==> config.mk <==
export PLATFORM = asap7
export DESIGN_NAME = loop_fetch_sequencer_flat
export DESIGN_NICKNAME = d
export VERILOG_FILES = /design/src/rtl/loop_fetch_if.sv /design/src/rtl/loop_fetch_sequencer.sv /design/src/flat_wrapper.sv
export SDC_FILE = /design/constraint.sdc
export NUM_CORES = 1
export LEC_CHECK = 0
export BUFFER_PORTS_ARGS = -buffer_cell BUFx4_ASAP7_75t_R
export CORE_UTILIZATION = 57
export CORNER = WC
export DETAILED_ROUTE_END_ITERATION = 10
export GPL_ROUTABILITY_DRIVEN = 0
export GPL_TIMING_DRIVEN = 1
export PLACE_DENSITY = 0.77
export SLEW_MARGIN = 25
export SYNTH_ARGS = -nofsm -noshare
export SYNTH_HDL_FRONTEND = slang
export SYNTH_SLANG_ARGS = --single-unit
==> constraint.sdc <==
# times in ps, capacitances in fF
create_clock -name clk -period 820 [get_ports clk]
set_input_delay 164 -clock clk [delete_from_list [all_inputs] [get_ports clk]]
set_output_delay 164 -clock clk [all_outputs]
set_load 10 [all_outputs]
==> src/rtl/loop_fetch_if.sv <==
// Handshake bundle between the fetch/decode side and loop_fetch_sequencer.
// The master drives the decoded instruction; the slave returns the PC controls.
interface loop_fetch_if #(
    parameter int PC_WIDTH = 16
);
    logic [PC_WIDTH-1:0] pc;
    logic                is_open;
    logic                is_close;
    logic                cell_zero;
    logic                stall;
    logic                pc_src;
    logic                pc_write;
    logic [PC_WIDTH-1:0] pc_loaded;
    logic                exec_en;
    logic                error;
    logic                halted;

    modport master (
        output pc, is_open, is_close, cell_zero, stall,
        input  pc_src, pc_write, pc_loaded, exec_en, error, halted
    );

    modport slave (
        input  pc, is_open, is_close, cell_zero, stall,
        output pc_src, pc_write, pc_loaded, exec_en, error, halted
    );
endinterface

==> src/rtl/loop_fetch_sequencer.sv <==
// '[' / ']' loop sequencer for the BeeF fetch unit: return-address stack plus forward-skip scanner.
// Define LOOP_FETCH_SEQ_DEBUG_EN to expose dbg_sp, dbg_skip_cnt and dbg_state.
module loop_fetch_sequencer #(
    parameter int PC_WIDTH    = 16,
    parameter int STACK_DEPTH = 16,
    parameter int SKIP_W      = 8
) (
    input  logic clk,
    input  logic reset,
    loop_fetch_if.slave bus
`ifdef LOOP_FETCH_SEQ_DEBUG_EN
    ,
    output logic [$clog2(STACK_DEPTH):0] dbg_sp,
    output logic [SKIP_W-1:0]            dbg_skip_cnt,
    output logic [1:0]                   dbg_state
`endif
);
    localparam int IDX_W = $clog2(STACK_DEPTH);
    localparam int SP_W  = IDX_W + 1;
    localparam logic [SP_W-1:0]   SP_FULL  = SP_W'(STACK_DEPTH);
    localparam logic [SKIP_W-1:0] SKIP_MAX = '1;

    typedef enum logic [1:0] {
        RUN  = 2'd0,
        SKIP = 2'd1,
        ERR  = 2'd2
    } state_t;

    state_t              state, state_nxt;
    logic [SP_W-1:0]     sp, sp_nxt;
    logic [SKIP_W-1:0]   skip_cnt, skip_nxt;
    logic [PC_WIDTH-1:0] stack [STACK_DEPTH];

    logic                push_en;
    logic                pc_write_c;
    logic                pc_src_c;
    logic                exec_en_c;
    logic [IDX_W-1:0]    top_idx;
    logic                stack_full;
    logic                stack_empty;

    // sp counts entries, so the top of stack lives one slot below it
    assign top_idx     = sp[IDX_W-1:0] - IDX_W'(1);
    assign stack_full  = (sp == SP_FULL);
    assign stack_empty = (sp == '0);

    always_ff @(posedge clk) begin
        if (reset) begin
            state    <= RUN;
            sp       <= '0;
            skip_cnt <= '0;
        end else begin
            state    <= state_nxt;
            sp       <= sp_nxt;
            skip_cnt <= skip_nxt;
        end
    end

    always_ff @(posedge clk) begin
        if (push_en) begin
            stack[sp[IDX_W-1:0]] <= bus.pc;
        end
    end

    always_comb begin
        state_nxt  = state;
        sp_nxt     = sp;
        skip_nxt   = skip_cnt;
        push_en    = 1'b0;
        pc_write_c = 1'b0;
        pc_src_c   = 1'b0;
        exec_en_c  = 1'b0;

        case (state)
            RUN: begin
                if (!bus.stall) begin
                    if (bus.is_open && bus.is_close) begin
                        state_nxt = ERR;
                    end else if (bus.is_open) begin
                        if (bus.cell_zero) begin
                            state_nxt  = SKIP;
                            skip_nxt   = SKIP_W'(1);
                            pc_write_c = 1'b1;
                        end else if (stack_full) begin
                            state_nxt = ERR;
                        end else begin
                            push_en    = 1'b1;
                            sp_nxt     = sp + SP_W'(1);
                            pc_write_c = 1'b1;
                            exec_en_c  = 1'b1;
                        end
                    end else if (bus.is_close) begin
                        if (stack_empty) begin
                            state_nxt = ERR;
                        end else if (bus.cell_zero) begin
                            sp_nxt     = sp - SP_W'(1);
                            pc_write_c = 1'b1;
                            exec_en_c  = 1'b1;
                        end else begin
                            pc_src_c   = 1'b1;
                            pc_write_c = 1'b1;
                            exec_en_c  = 1'b1;
                        end
                    end else begin
                        pc_write_c = 1'b1;
                        exec_en_c  = 1'b1;
                    end
                end
            end

            // Skipping ignores stall: nothing commits, so the scan can always advance
            SKIP: begin
                pc_write_c = 1'b1;
                if (bus.is_open) begin
                    if (skip_cnt == SKIP_MAX) begin
                        state_nxt = ERR;
                    end else begin
                        skip_nxt = skip_cnt + SKIP_W'(1);
                    end
                end else if (bus.is_close) begin
                    if (skip_cnt == SKIP_W'(1)) begin
                        skip_nxt  = '0;
                        state_nxt = RUN;
                    end else begin
                        skip_nxt = skip_cnt - SKIP_W'(1);
                    end
                end
            end

            ERR: begin
                state_nxt = ERR;
            end

            default: begin
                state_nxt = ERR;
            end
        endcase

        if (reset) begin
            push_en    = 1'b0;
            pc_write_c = 1'b0;
            pc_src_c   = 1'b0;
            exec_en_c  = 1'b0;
        end
    end

    assign bus.pc_write  = pc_write_c;
    assign bus.pc_src    = pc_src_c;
    assign bus.exec_en   = exec_en_c;
    assign bus.pc_loaded = pc_src_c ? (stack[top_idx] + PC_WIDTH'(1)) : '0;
    assign bus.error     = (state == ERR) && !reset;
    assign bus.halted    = (state == ERR) && !reset;

`ifdef LOOP_FETCH_SEQ_DEBUG_EN
    assign dbg_sp       = sp;
    assign dbg_skip_cnt = skip_cnt;
    assign dbg_state    = state;
`endif
endmodule

==> src/flat_wrapper.sv <==
// flat-port wrapper written by rule: the top's interface ports become plain ports
module loop_fetch_sequencer_flat 
#(
    parameter int PC_WIDTH    = 16,
    parameter int STACK_DEPTH = 16,
    parameter int SKIP_W      = 8
)
  (clk, reset, bus_pc, bus_is_open, bus_is_close, bus_cell_zero, bus_stall, bus_pc_src, bus_pc_write, bus_pc_loaded, bus_exec_en, bus_error, bus_halted);
  loop_fetch_if #(.PC_WIDTH(PC_WIDTH)) bus_i ();
  input  logic clk;
  input  logic reset;
  input wire logic [$bits(bus_i.pc)-1:0] bus_pc;
  input wire logic [$bits(bus_i.is_open)-1:0] bus_is_open;
  input wire logic [$bits(bus_i.is_close)-1:0] bus_is_close;
  input wire logic [$bits(bus_i.cell_zero)-1:0] bus_cell_zero;
  input wire logic [$bits(bus_i.stall)-1:0] bus_stall;
  output wire logic [$bits(bus_i.pc_src)-1:0] bus_pc_src;
  output wire logic [$bits(bus_i.pc_write)-1:0] bus_pc_write;
  output wire logic [$bits(bus_i.pc_loaded)-1:0] bus_pc_loaded;
  output wire logic [$bits(bus_i.exec_en)-1:0] bus_exec_en;
  output wire logic [$bits(bus_i.error)-1:0] bus_error;
  output wire logic [$bits(bus_i.halted)-1:0] bus_halted;
  assign bus_i.pc = bus_pc;
  assign bus_i.is_open = bus_is_open;
  assign bus_i.is_close = bus_is_close;
  assign bus_i.cell_zero = bus_cell_zero;
  assign bus_i.stall = bus_stall;
  assign bus_pc_src = bus_i.pc_src;
  assign bus_pc_write = bus_i.pc_write;
  assign bus_pc_loaded = bus_i.pc_loaded;
  assign bus_exec_en = bus_i.exec_en;
  assign bus_error = bus_i.error;
  assign bus_halted = bus_i.halted;
  loop_fetch_sequencer #(.PC_WIDTH(PC_WIDTH), .STACK_DEPTH(STACK_DEPTH), .SKIP_W(SKIP_W)) u_core (.clk(clk), .reset(reset), .bus(bus_i));
endmodule
==> results of run 1 <==
[worst reg2reg max path, stage by stage (launching register included)]
cell,delay [ps]
DFFHQNx3,130
AND2x4,47
BUFx2,35
AND3x1,34
AO21x1,42
OR5x1,94
OR3x1,65
OR3x1,75
BUFx3,88
NAND2x1,51
OA21x2,37
[registers in the layout, indices dropped and copies added, names as in the netlist]
register,flops
u_core.stack,256
u_core.state,2
u_core.sp,5
u_core.skip_cnt,8
[metrics by stage]
step | utilization | total power, mW
2_1_floorplan | - | 0.505
3_3_place_gp | 0.590 | 0.534
3_5_place_dp | 0.598 | 0.536
4_1_cts | 0.628 | 0.775
5_1_grt | 0.631 | 0.799
6_report | 0.631 | 0.779
[repair_timing]
item,CTS,global route
resized for setup,43,19
pin swaps,8,13
cloned,2,0
setup endpoints to repair,15,17
setup buffers,11,5
[cell type report]
cell class              instances  area share
inverters                     148      0.0296
well taps                     138      0.0183
repair buffers                155      0.0850
flip-flops and latches        271       0.359
clock buffers                  53      0.0345
multi-input cells            1054       0.473
clock inverters                 3    0.000993
[where the power goes]
part | internal, mW | switching (mW) | leakage [nW] | total [mW]
Clock | 0.133 | 0.108 | 139 | 0.241
Sequential | 0.339 | 0.0157 | 896 | 0.355
Combinational | 0.0983 | 0.0819 | 2190 | 0.182
[Yosys cell counts (2+ instances only)]
library cell,instances
AND2x4,3
OAI21x1,5
NAND2x1,401
OR3x1,83
AOI211x1,2
OA21x2,266
XNOR2x2,14
OR5x1,4
BUFx3,42
FAx1,2
OR2x2,21
BUFx2,85
XNOR2x1,2
NAND3x1,9
OR4x1,9
DFFHQNx1,271
XOR2x2,2
AND3x2,3
AND4x1,5
AND3x1,38
OA211x2,132
BUFx6f,10
AND2x2,16
INVx1,147
BUFx4f,4
OAI22x1,2
AO21x1,8
AOI21x1,6
NOR2x1,13
[worst paths after layout]
| check | cells after the start | slack (ps) | end |
|---|---|---|---|
| min reg2reg | 2 | 98 | u_core.stack[9][15] |
| max reg2reg | 10 | 97 | u_core.stack[14][10] |
| max | 11 | -150 | bus_pc_loaded[15] |
| min | 2 | 58 | u_core.skip_cnt[1] |
[layer usage]
layer	global-route usage	vias up	part of all wire	wire, um
M1	-	5405	-	-
M2	0.286	7527	0.39	1570
M3	0.217	791	0.47	1900
M4	0.0220	79	0.12	477
M5	0.0226	0	0.023	94
M6	0	0	0	0
M7	0	-	0	0
[logic make-up after synthesis]
kind of cell	Yosys count
AOI/OAI and AO/OA	424
xor gates and xnor gates	19
adders and majority gates	2
buffers and inverters	289
DFF	271
and+or+nand+nor	608
==> reports/metrics.csv, run 1 <==
stage,metric,value,unit
synthesis,top-area cell type share of the netlist area,0.393,
placement,pre-CTS setup slack,-23.8,ps
worst_setup_path,CP peak stage delay,130,ps
worst_setup_path,critical path buffer and inverter count,2,
detailed_routing,TritonRoute pass-1 iters,4,
synthesis,largest family of logic cells by synthesized area,simple AND/OR/NAND/NOR gates,
cts,Clock transition at path regs,23,ps
placement,dpl hpwl,2670,um
synthesis,xor and xnor area share after synthesis,0.0154,
sta,final setup TNS,-1700,ps
worst_setup_path,cell family with most CP delay,simple AND/OR/NAND/NOR gates,
detailed_routing,DR iter-0 viols,327,
sta,Worst-Margin Slew,197,ps
cts,clock tree from TritonCTS,built,
finish,multi-input combinational cell area,104,um2
sta,fmax,1.03,GHz
cts,TritonCTS Buffers,35,
die,die area,432,um2
synthesis,Synth warnings,1,
worst_setup_path,element type at the critical path end,output pin,
synthesis,Async SR Flop Fraction,0,
outcome,status,"complete, but fails checks",
die,die height,20.8,um
synthesis,"Avg Cell Area, Syn",0.125,um2
placement,IO buf count,42,
synthesis,"Seq/Total Area, Yosys",0.393,
detailed_routing,DR WL/cell,2.22,um
outcome,failing checks,negative setup slack,
synthesis,cells after synthesis,1613,
pwr,P per Cell Area,3530,mW/mm2
finish,# diodes,0,
synthesis,top_reg_cell synth,DFFHQNx1,
min_path,Hold Startpoint,reset,
global_route,first-pass GRT wire length,6290,um
detailed_routing,post-route ant nets,0,
worst_setup_path,crit-path cells,"AND2x4, XNOR2x2, BUFx3, OR3x1, AND3x1, NOR2x1, OR4x2, OR4x1, XNOR2x1, AND2x4, BUFx12f",
cts,Clock Root Buffer,BUFx4,
synthesis,compound-cell area share of the yosys netlist,0.227,
synthesis,"top cells by area, synth","DFFHQNx1, NAND2x1, OA21x2",
sta,minimum clock period,970,ps
die,Die X,20.8,um
finish,"commonest non-fill, non-tap cell in the layout",NAND2x1,
synthesis,Synth Net Count,1637,
synthesis,"area leader, netlist",DFFHQNx1,
die,Row Count,69,
sta,Slew headroom,0.384,
sta,final worst slack,-150,ps
synthesis,"flops & latches, synth",271,
sta,RSZ-0062 raised after global routing,true,
placement,placed inst area,209,um2
worst_setup_path,crit start category,flip-flop,
sta,Slew Limit Fails,0,
global_route,vias in the first global route,12100,
die,# IOs,43,
cts,worst skew pair latency,137,ps
finish,share of cells above drive strength 1,0.406,
sta,minimum hold slack,58.0,ps
detailed_routing,drt drc,0,
finish,FF+latch area,79.1,um2
sta,final setup fails,15,
synthesis,post-synthesis simple-gate area fraction,0.271,
worst_setup_path,worst setup path class,flip-flop to output pin,
finish,area delta synth->final,9.61,%
pwr,Static Leak,3230,nW
synthesis,Post-Syn Area,201,um2
worst_setup_path,Most Frequent Cell on Critical Path,AND2x4,
worst_setup_path,reg2reg start,u_core.sp[1],
min_path,HP Class,primary input to flip-flop,
cts,H-tree Lvls,2,
detailed_routing,DRT Wirelength,4040,um
pwr,"IR drop worst, VDD",1.20,mV
synthesis,area share of fa/ha/maj cells after synthesis,0.00203,
finish,Nets,1689,
finish,post-layout instance area,220,um2
sta,Fin. Hold Viols,0,
flow_run,Max-Cap Viols,0,
global_route,GRT Residual Overflow,0,
cts,CTS Hold Bufs,0,
cts,Clock Path Buffers,3,
die,initial core utilization,0.576,
worst_setup_path,Crit. Startpoint,u_core.sp[1],
finish,fillcell total,1718,
detailed_routing,vias per inst,7.58,
detailed_routing,DR vias,13800,
finish,"commonest cells after routing, fill and taps aside","NAND2x1, DFFHQNx1, OA21x2, INVx1, OA211x2",
synthesis,Netlist cell types,37,
worst_setup_path,Worst path slowest cell,DFFHQNx3,
sta,Final Cycle Share,1.18,
die,core region area,349,um2
global_route,gr usage total,0.112,
placement,placed insts,1751,
cts,CTS Sinks,271,
sta,final worst clock skew,10.4,ps
worst_setup_path,worst path required time,656,ps
worst_setup_path,Worst Path Arrival,806,ps
worst_setup_path,crit-path max FO,8,
finish,fin cells,1822,
global_route,largest net degree at the start of global routing,35,
Note: power is estimated with default switching activity, not from simulation.
==> run 2, diff against run 1 <==
==> constraint.sdc (replaced) <==
# times in ps, capacitances in fF
create_clock -name clk -period 980 [get_ports clk]
set_input_delay 196 -clock clk [delete_from_list [all_inputs] [get_ports clk]]
set_output_delay 196 -clock clk [all_outputs]
set_load 10 [all_outputs]
==> reports/metrics.csv, run 2 (same netlist as run 1, synthesis figures left out) <==
stage,metric,value,unit,change
outcome,status,"complete, but fails checks",,
finish,"commonest cells after routing, fill and taps aside","NAND2x1, DFFHQNx1, OA21x2, INVx1, OA211x2",,
die,Die X,20.8,um,unchanged
die,Row Count,69,,unchanged
worst_setup_path,crit start category,flip-flop,,
global_route,vias in the first global route,12300,,+1.0%
detailed_routing,DRT Wirelength,4180,um,+3.5%
placement,IO buf count,42,,unchanged
sta,Worst-Margin Slew,219,ps,+22.0 ps
die,core region area,349,um2,unchanged
sta,final setup fails,11,,-4
sta,RSZ-0062 raised after global routing,true,,
finish,share of cells above drive strength 1,0.401,,-0.00462
cts,clock tree from TritonCTS,built,,
global_route,largest net degree at the start of global routing,63,,+80%
cts,CTS Hold Bufs,0,,unchanged
sta,Slew Limit Fails,0,,unchanged
sta,final worst slack,-35.8,ps,+114 ps
placement,dpl hpwl,2570,um,-3.9%
finish,"commonest non-fill, non-tap cell in the layout",NAND2x1,,
finish,fillcell total,1718,,unchanged
detailed_routing,DR vias,13800,,+0.29%
die,# IOs,43,,unchanged
finish,# diodes,0,,unchanged
global_route,first-pass GRT wire length,6400,um,+1.8%
placement,pre-CTS setup slack,48.7,ps,+72.5 ps
die,die area,432,um2,unchanged
worst_setup_path,element type at the critical path end,output pin,,
global_route,gr usage total,0.115,,+0.00267
die,initial core utilization,0.576,,unchanged
pwr,Static Leak,3180,nW,-1.5%
finish,post-layout util,0.627,,-0.00359
pwr,P per Cell Area,3020,mW/mm2,-15%
worst_setup_path,Worst Path Arrival,820,ps,+14 ps
detailed_routing,drt drc,0,,unchanged
finish,max reg flops,256,,unchanged
flow_run,Max-Cap Viols,0,,unchanged
finish,Nets,1667,,-1.3%
cts,H-tree Lvls,2,,unchanged
sta,Slew headroom,0.316,,-0.0687
sta,fmax,0.984,GHz,
sta,minimum clock period,1016,ps,
detailed_routing,DR iter-0 viols,277,,-15%
global_route,GRT Residual Overflow,0,,unchanged
cts,Clock Path Buffers,3,,unchanged
cts,worst skew pair latency,135,ps,-2 ps
worst_setup_path,worst path required time,784,ps,+128 ps
outcome,failing checks,negative setup slack,,
cts,CTS Sinks,271,,unchanged
min_path,HP Class,primary input to flip-flop,,
detailed_routing,DR WL/cell,2.32,um,+4.5%
detailed_routing,vias per inst,7.67,,+1.3%
cts,Clock transition at path regs,22,ps,about the same
cts,TritonCTS Buffers,35,,unchanged
sta,minimum hold slack,90.3,ps,+32.3 ps
sta,final worst clock skew,8.87,ps,-1.55 ps
cts,Clock Root Buffer,BUFx4,,
finish,area delta synth->final,8.99,%,
sta,Fin. Hold Viols,0,,unchanged
pwr,"IR drop worst, VDD",1.10,mV,-8.0%
worst_setup_path,crit-path max FO,7,,-1
sta,final setup TNS,-198,ps,+1502 ps
worst_setup_path,worst setup path class,flip-flop to output pin,,
sta,Final Cycle Share,1.04,,
die,die height,20.8,um,unchanged
detailed_routing,post-route ant nets,0,,unchanged
detailed_routing,TritonRoute pass-1 iters,4,,unchanged
## run 2: cell types whose count changed in the layout (fill, tap and decap cells not counted), sizes merged
cell   before  now
XNOR2      17   16
BUF       208  193
INV       151  149
## run 2: final cells by class
cell class,count,area (um2),share of cell area
Inverter,148,6.52,0.0298
Clock inverter,1,0.0729,0.000333
Clock buffer,59,8.41,0.0384
Sequential cell,271,79.1,0.361
Tap cell,138,4.02,0.0184
Timing Repair Buffer,134,16.9,0.0772
Multi-Input combinational cell,1053,104,0.475
## run 2: timing repair
action	4_1_cts	5_1_grt
gates resized for setup	69	18
setup buffers	27	8
pin swaps	19	12
setup endpoints to repair	11	11
cloned	4	2
## run 2: worst max-delay path, cell delays in order, from the launching register on
cell and delay [ps]:
DFFHQNx3 130, AND2x4 47, XNOR2x2 70, BUFx3 42
OR3x1 23, AND3x1 49, OAI22x1 25, OR4x2 93
BUFx6f 40, OR3x1 52, NAND2x1 19, AND3x1 47
BUFx6f 41
## run 2: final timing paths
kind                 startpoint                   to  slack (ps)  cells after the start
max                u_core.sp[1]     bus_pc_loaded[9]         -36                     12
min                       reset   u_core.skip_cnt[1]          90                      2
max reg2reg        u_core.sp[1]  u_core.stack[13][9]         256                      9
min reg2reg  u_core.stack[2][6]   u_core.stack[2][6]          98                      2
## run 2: routing by layer
metal	vias up	global-route usage	routed length [um]
M6	0	0	3
M4	96	0.0224	449
M7	-	0	0
M3	781	0.235	2040
M1	5364	-	-
M2	7599	0.276	1570
M5	2	0.0255	110
## run 2: report_power, final
group / internal (mW) / switching (mW) / leakage (nW)
clock network: 0.123 / 0.0910 / 152
logic: 0.0781 / 0.0690 / 2130
registers: 0.283 / 0.0133 / 897
total: 0.484 / 0.173 / 3180
## run 2: stage by stage
step / power (mW) / std cells / instance area [um2]
after floorplan: 0.423 / 1613 / 201
after global placement: 0.436 / 1683 / 200
after detailed placement: 0.437 / 1701 / 204
after CTS: 0.657 / 1792 / 217
after global routing: 0.677 / 1804 / 219
final: 0.661 / 1804 / 219
==> run 3, diff against run 2 <==
==> constraint.sdc (replaced) <==
# times in ps, capacitances in fF
create_clock -name clk -period 980 [get_ports clk]
set_input_delay 196 -clock clk [delete_from_list [all_inputs] [get_ports clk]]
set_output_delay 196 -clock clk [all_outputs]
set_load 5 [all_outputs]
==> reports/metrics.csv, run 3 (same netlist as run 1, synthesis figures left out) <==
stage,metric,value,unit,change
sta,minimum clock period,1021,ps,+5.07 ps
min_path,WHS Path Cells,2,,unchanged
finish,fillcell total,1754,,+2.1%
cts,Clock Root Buffer,BUFx4,,
die,# IOs,43,,unchanged
detailed_routing,drt drc,0,,unchanged
finish,"commonest cells after routing, fill and taps aside","NAND2x1, DFFHQNx1, OA21x2, INVx1, OA211x2",,
detailed_routing,DR iter-0 viols,295,,+6.5%
global_route,largest net degree at the start of global routing,92,,+46%
worst_setup_path,worst path required time,784,ps,about the same
finish,post-layout util,0.628,,+0.000793
die,die height,20.8,um,unchanged
flow_run,Max-Cap Viols,0,,unchanged
outcome,status,"complete, but fails checks",,
pwr,"IR drop worst, VDD",1.36,mV,+23%
pwr,total power,673,uW,+1.9%
sta,Final Cycle Share,1.04,,+0.00518
global_route,vias in the first global route,12100,,-1.2%
worst_setup_path,WP depth,11,,-1
sta,final setup fails,11,,unchanged
global_route,GRT Residual Overflow,0,,unchanged
sta,Slew headroom,0.299,,-0.0162
sta,Fin. Hold Viols,0,,unchanged
worst_setup_path,crit-path cells,"AND2x4, XNOR2x2, BUFx6f, OR3x1, AND3x1, OAI22x1, OR4x2, OR4x1, XNOR2x1, AND2x4, BUFx6f",,
detailed_routing,DR vias,13900,,+0.44%
worst_setup_path,element type at the critical path end,output pin,,
die,Row Count,69,,unchanged
sta,final worst slack,-40.9,ps,-5.07 ps
placement,dpl hpwl,2590,um,+0.79%
outcome,failing checks,negative setup slack,,
worst_setup_path,Worst Path Arrival,825,ps,+5 ps
cts,CTS Sinks,271,,unchanged
worst_setup_path,crit start category,flip-flop,,
detailed_routing,DR WL/cell,2.33,um,+0.69%
finish,post-layout instance area,219,um2,+0.13%
detailed_routing,M2 wire length,1600,um,+1.8%
worst_setup_path,CP peak stage delay,135,ps,+5 ps
pwr,Static Leak,3170,nW,-0.29%
cts,worst skew pair latency,140,ps,+5 ps
die,initial core utilization,0.576,,unchanged
cts,TritonCTS Buffers,35,,unchanged
detailed_routing,DRT Wirelength,4200,um,+0.36%
placement,placed inst area,204,um2,about the same
cts,clock tree from TritonCTS,built,,
cts,Clock Path Buffers,3,,unchanged
detailed_routing,M3 WL,1980,um,-3.0%
finish,share of cells above drive strength 1,0.399,,-0.00156
placement,placed insts,1698,,-0.18%
worst_setup_path,cell family with most CP delay,simple AND/OR/NAND/NOR gates,,
global_route,gr usage total,0.113,,-0.00142
finish,# diodes,0,,unchanged
detailed_routing,vias per inst,7.73,,+0.78%
detailed_routing,post-route ant nets,0,,unchanged
min_path,HP Class,primary input to flip-flop,,
worst_setup_path,reg2reg path depth,9,,unchanged
cts,Clock transition at path regs,25,ps,+3 ps
sta,final worst clock skew,10.0,ps,+1.13 ps
placement,IO buf count,42,,unchanged
die,core region area,349,um2,unchanged
die,die area,432,um2,unchanged
sta,Slew Limit Fails,0,,unchanged
worst_setup_path,crit-path max FO,8,,+1
sta,RSZ-0062 raised after global routing,true,,
finish,fin cells,1798,,-0.33%
worst_setup_path,critical path buffer and inverter count,2,,-1
cts,H-tree Lvls,2,,unchanged
global_route,first-pass GRT wire length,6340,um,-0.94%
detailed_routing,TritonRoute pass-1 iters,4,,unchanged
finish,area delta synth->final,9.13,%,
sta,Worst-Margin Slew,224,ps,+5.17 ps
worst_setup_path,Worst path slowest cell,DFFHQNx3,,
die,Die X,20.8,um,unchanged
pwr,P per Cell Area,3070,mW/mm2,+1.7%
finish,max reg flops,256,,unchanged
worst_setup_path,worst setup path class,flip-flop to output pin,,
finish,"commonest non-fill, non-tap cell in the layout",NAND2x1,,
detailed_routing,M4 WL,511,um,+14%
sta,fmax,0.980,GHz,-0.50%
finish,Nets,1660,,-0.42%
-- run 3: area by class of cell --
cell class,count,area (um2),area share
Multi-Input combinational cell,1055,105,0.477
Inverter,148,6.52,0.0297
Clock inverter,2,0.175,0.000798
Sequential cell,271,79.1,0.361
Tap cell,138,4.02,0.0183
Timing Repair Buffer,125,16.1,0.0733
Clock buffer,59,8.81,0.0402
-- run 3: timing repair --
| item | CTS | global route |
|---|---|---|
| gates resized for setup | 63 | 17 |
| setup buffers | 22 | 12 |
| hold buffers | 0 | 0 |
| endpoints found under the setup margin | 13 | 11 |
| cloned | 3 | 2 |
| pin swaps | 20 | 18 |
-- run 3: layer usage --
layer  track usage  vias up  share of wire
M1               -     5351              -
M7               0        -              0
M3           0.222      870           0.47
M2           0.284     7596           0.38
M5          0.0224        0          0.024
M4          0.0254       86           0.12
M6               0        0              0
-- run 3: worst register-to-register path, stage delays in order (launching register included) --
cell and delay (ps):
DFFHQNx3 135, AND2x4 53, AND3x1 37, AO21x1 44, OR5x1 94, OR3x1 64
OR3x1 119, BUFx3 102, NAND2x1 38, OA21x2 36
-- run 3: power by group --
group	internal (mW)	switching [mW]	leakage [nW]	total, mW
combinational	0.0803	0.0688	2110	0.151
clock	0.131	0.0930	164	0.224
sequential	0.283	0.0136	896	0.298
total	0.495	0.175	3170	0.673
-- run 3: worst paths after layout --
check | from | to | slack (ps)
hold reg to reg | u_core.stack[5][14] | u_core.stack[5][14] | 98
setup reg to reg | u_core.sp[1] | u_core.stack[15][9] | 233
hold / removal | reset | u_core.skip_cnt[1] | 85
setup / recovery | u_core.sp[1] | bus_pc_loaded[15] | -41
-- run 3: stage by stage --
step | setup TNS [ps] | hold slack (ps) | setup slack, ps
floorplan | 0 | 94.5 | 190
global placement | 0 | 96.3 | 32.4
detailed placement | 0 | 96.7 | 21.5
CTS | -180 | 82.6 | -33.9
global route | -523 | 74.6 | -62.0
finish | -287 | 85.4 | -40.9
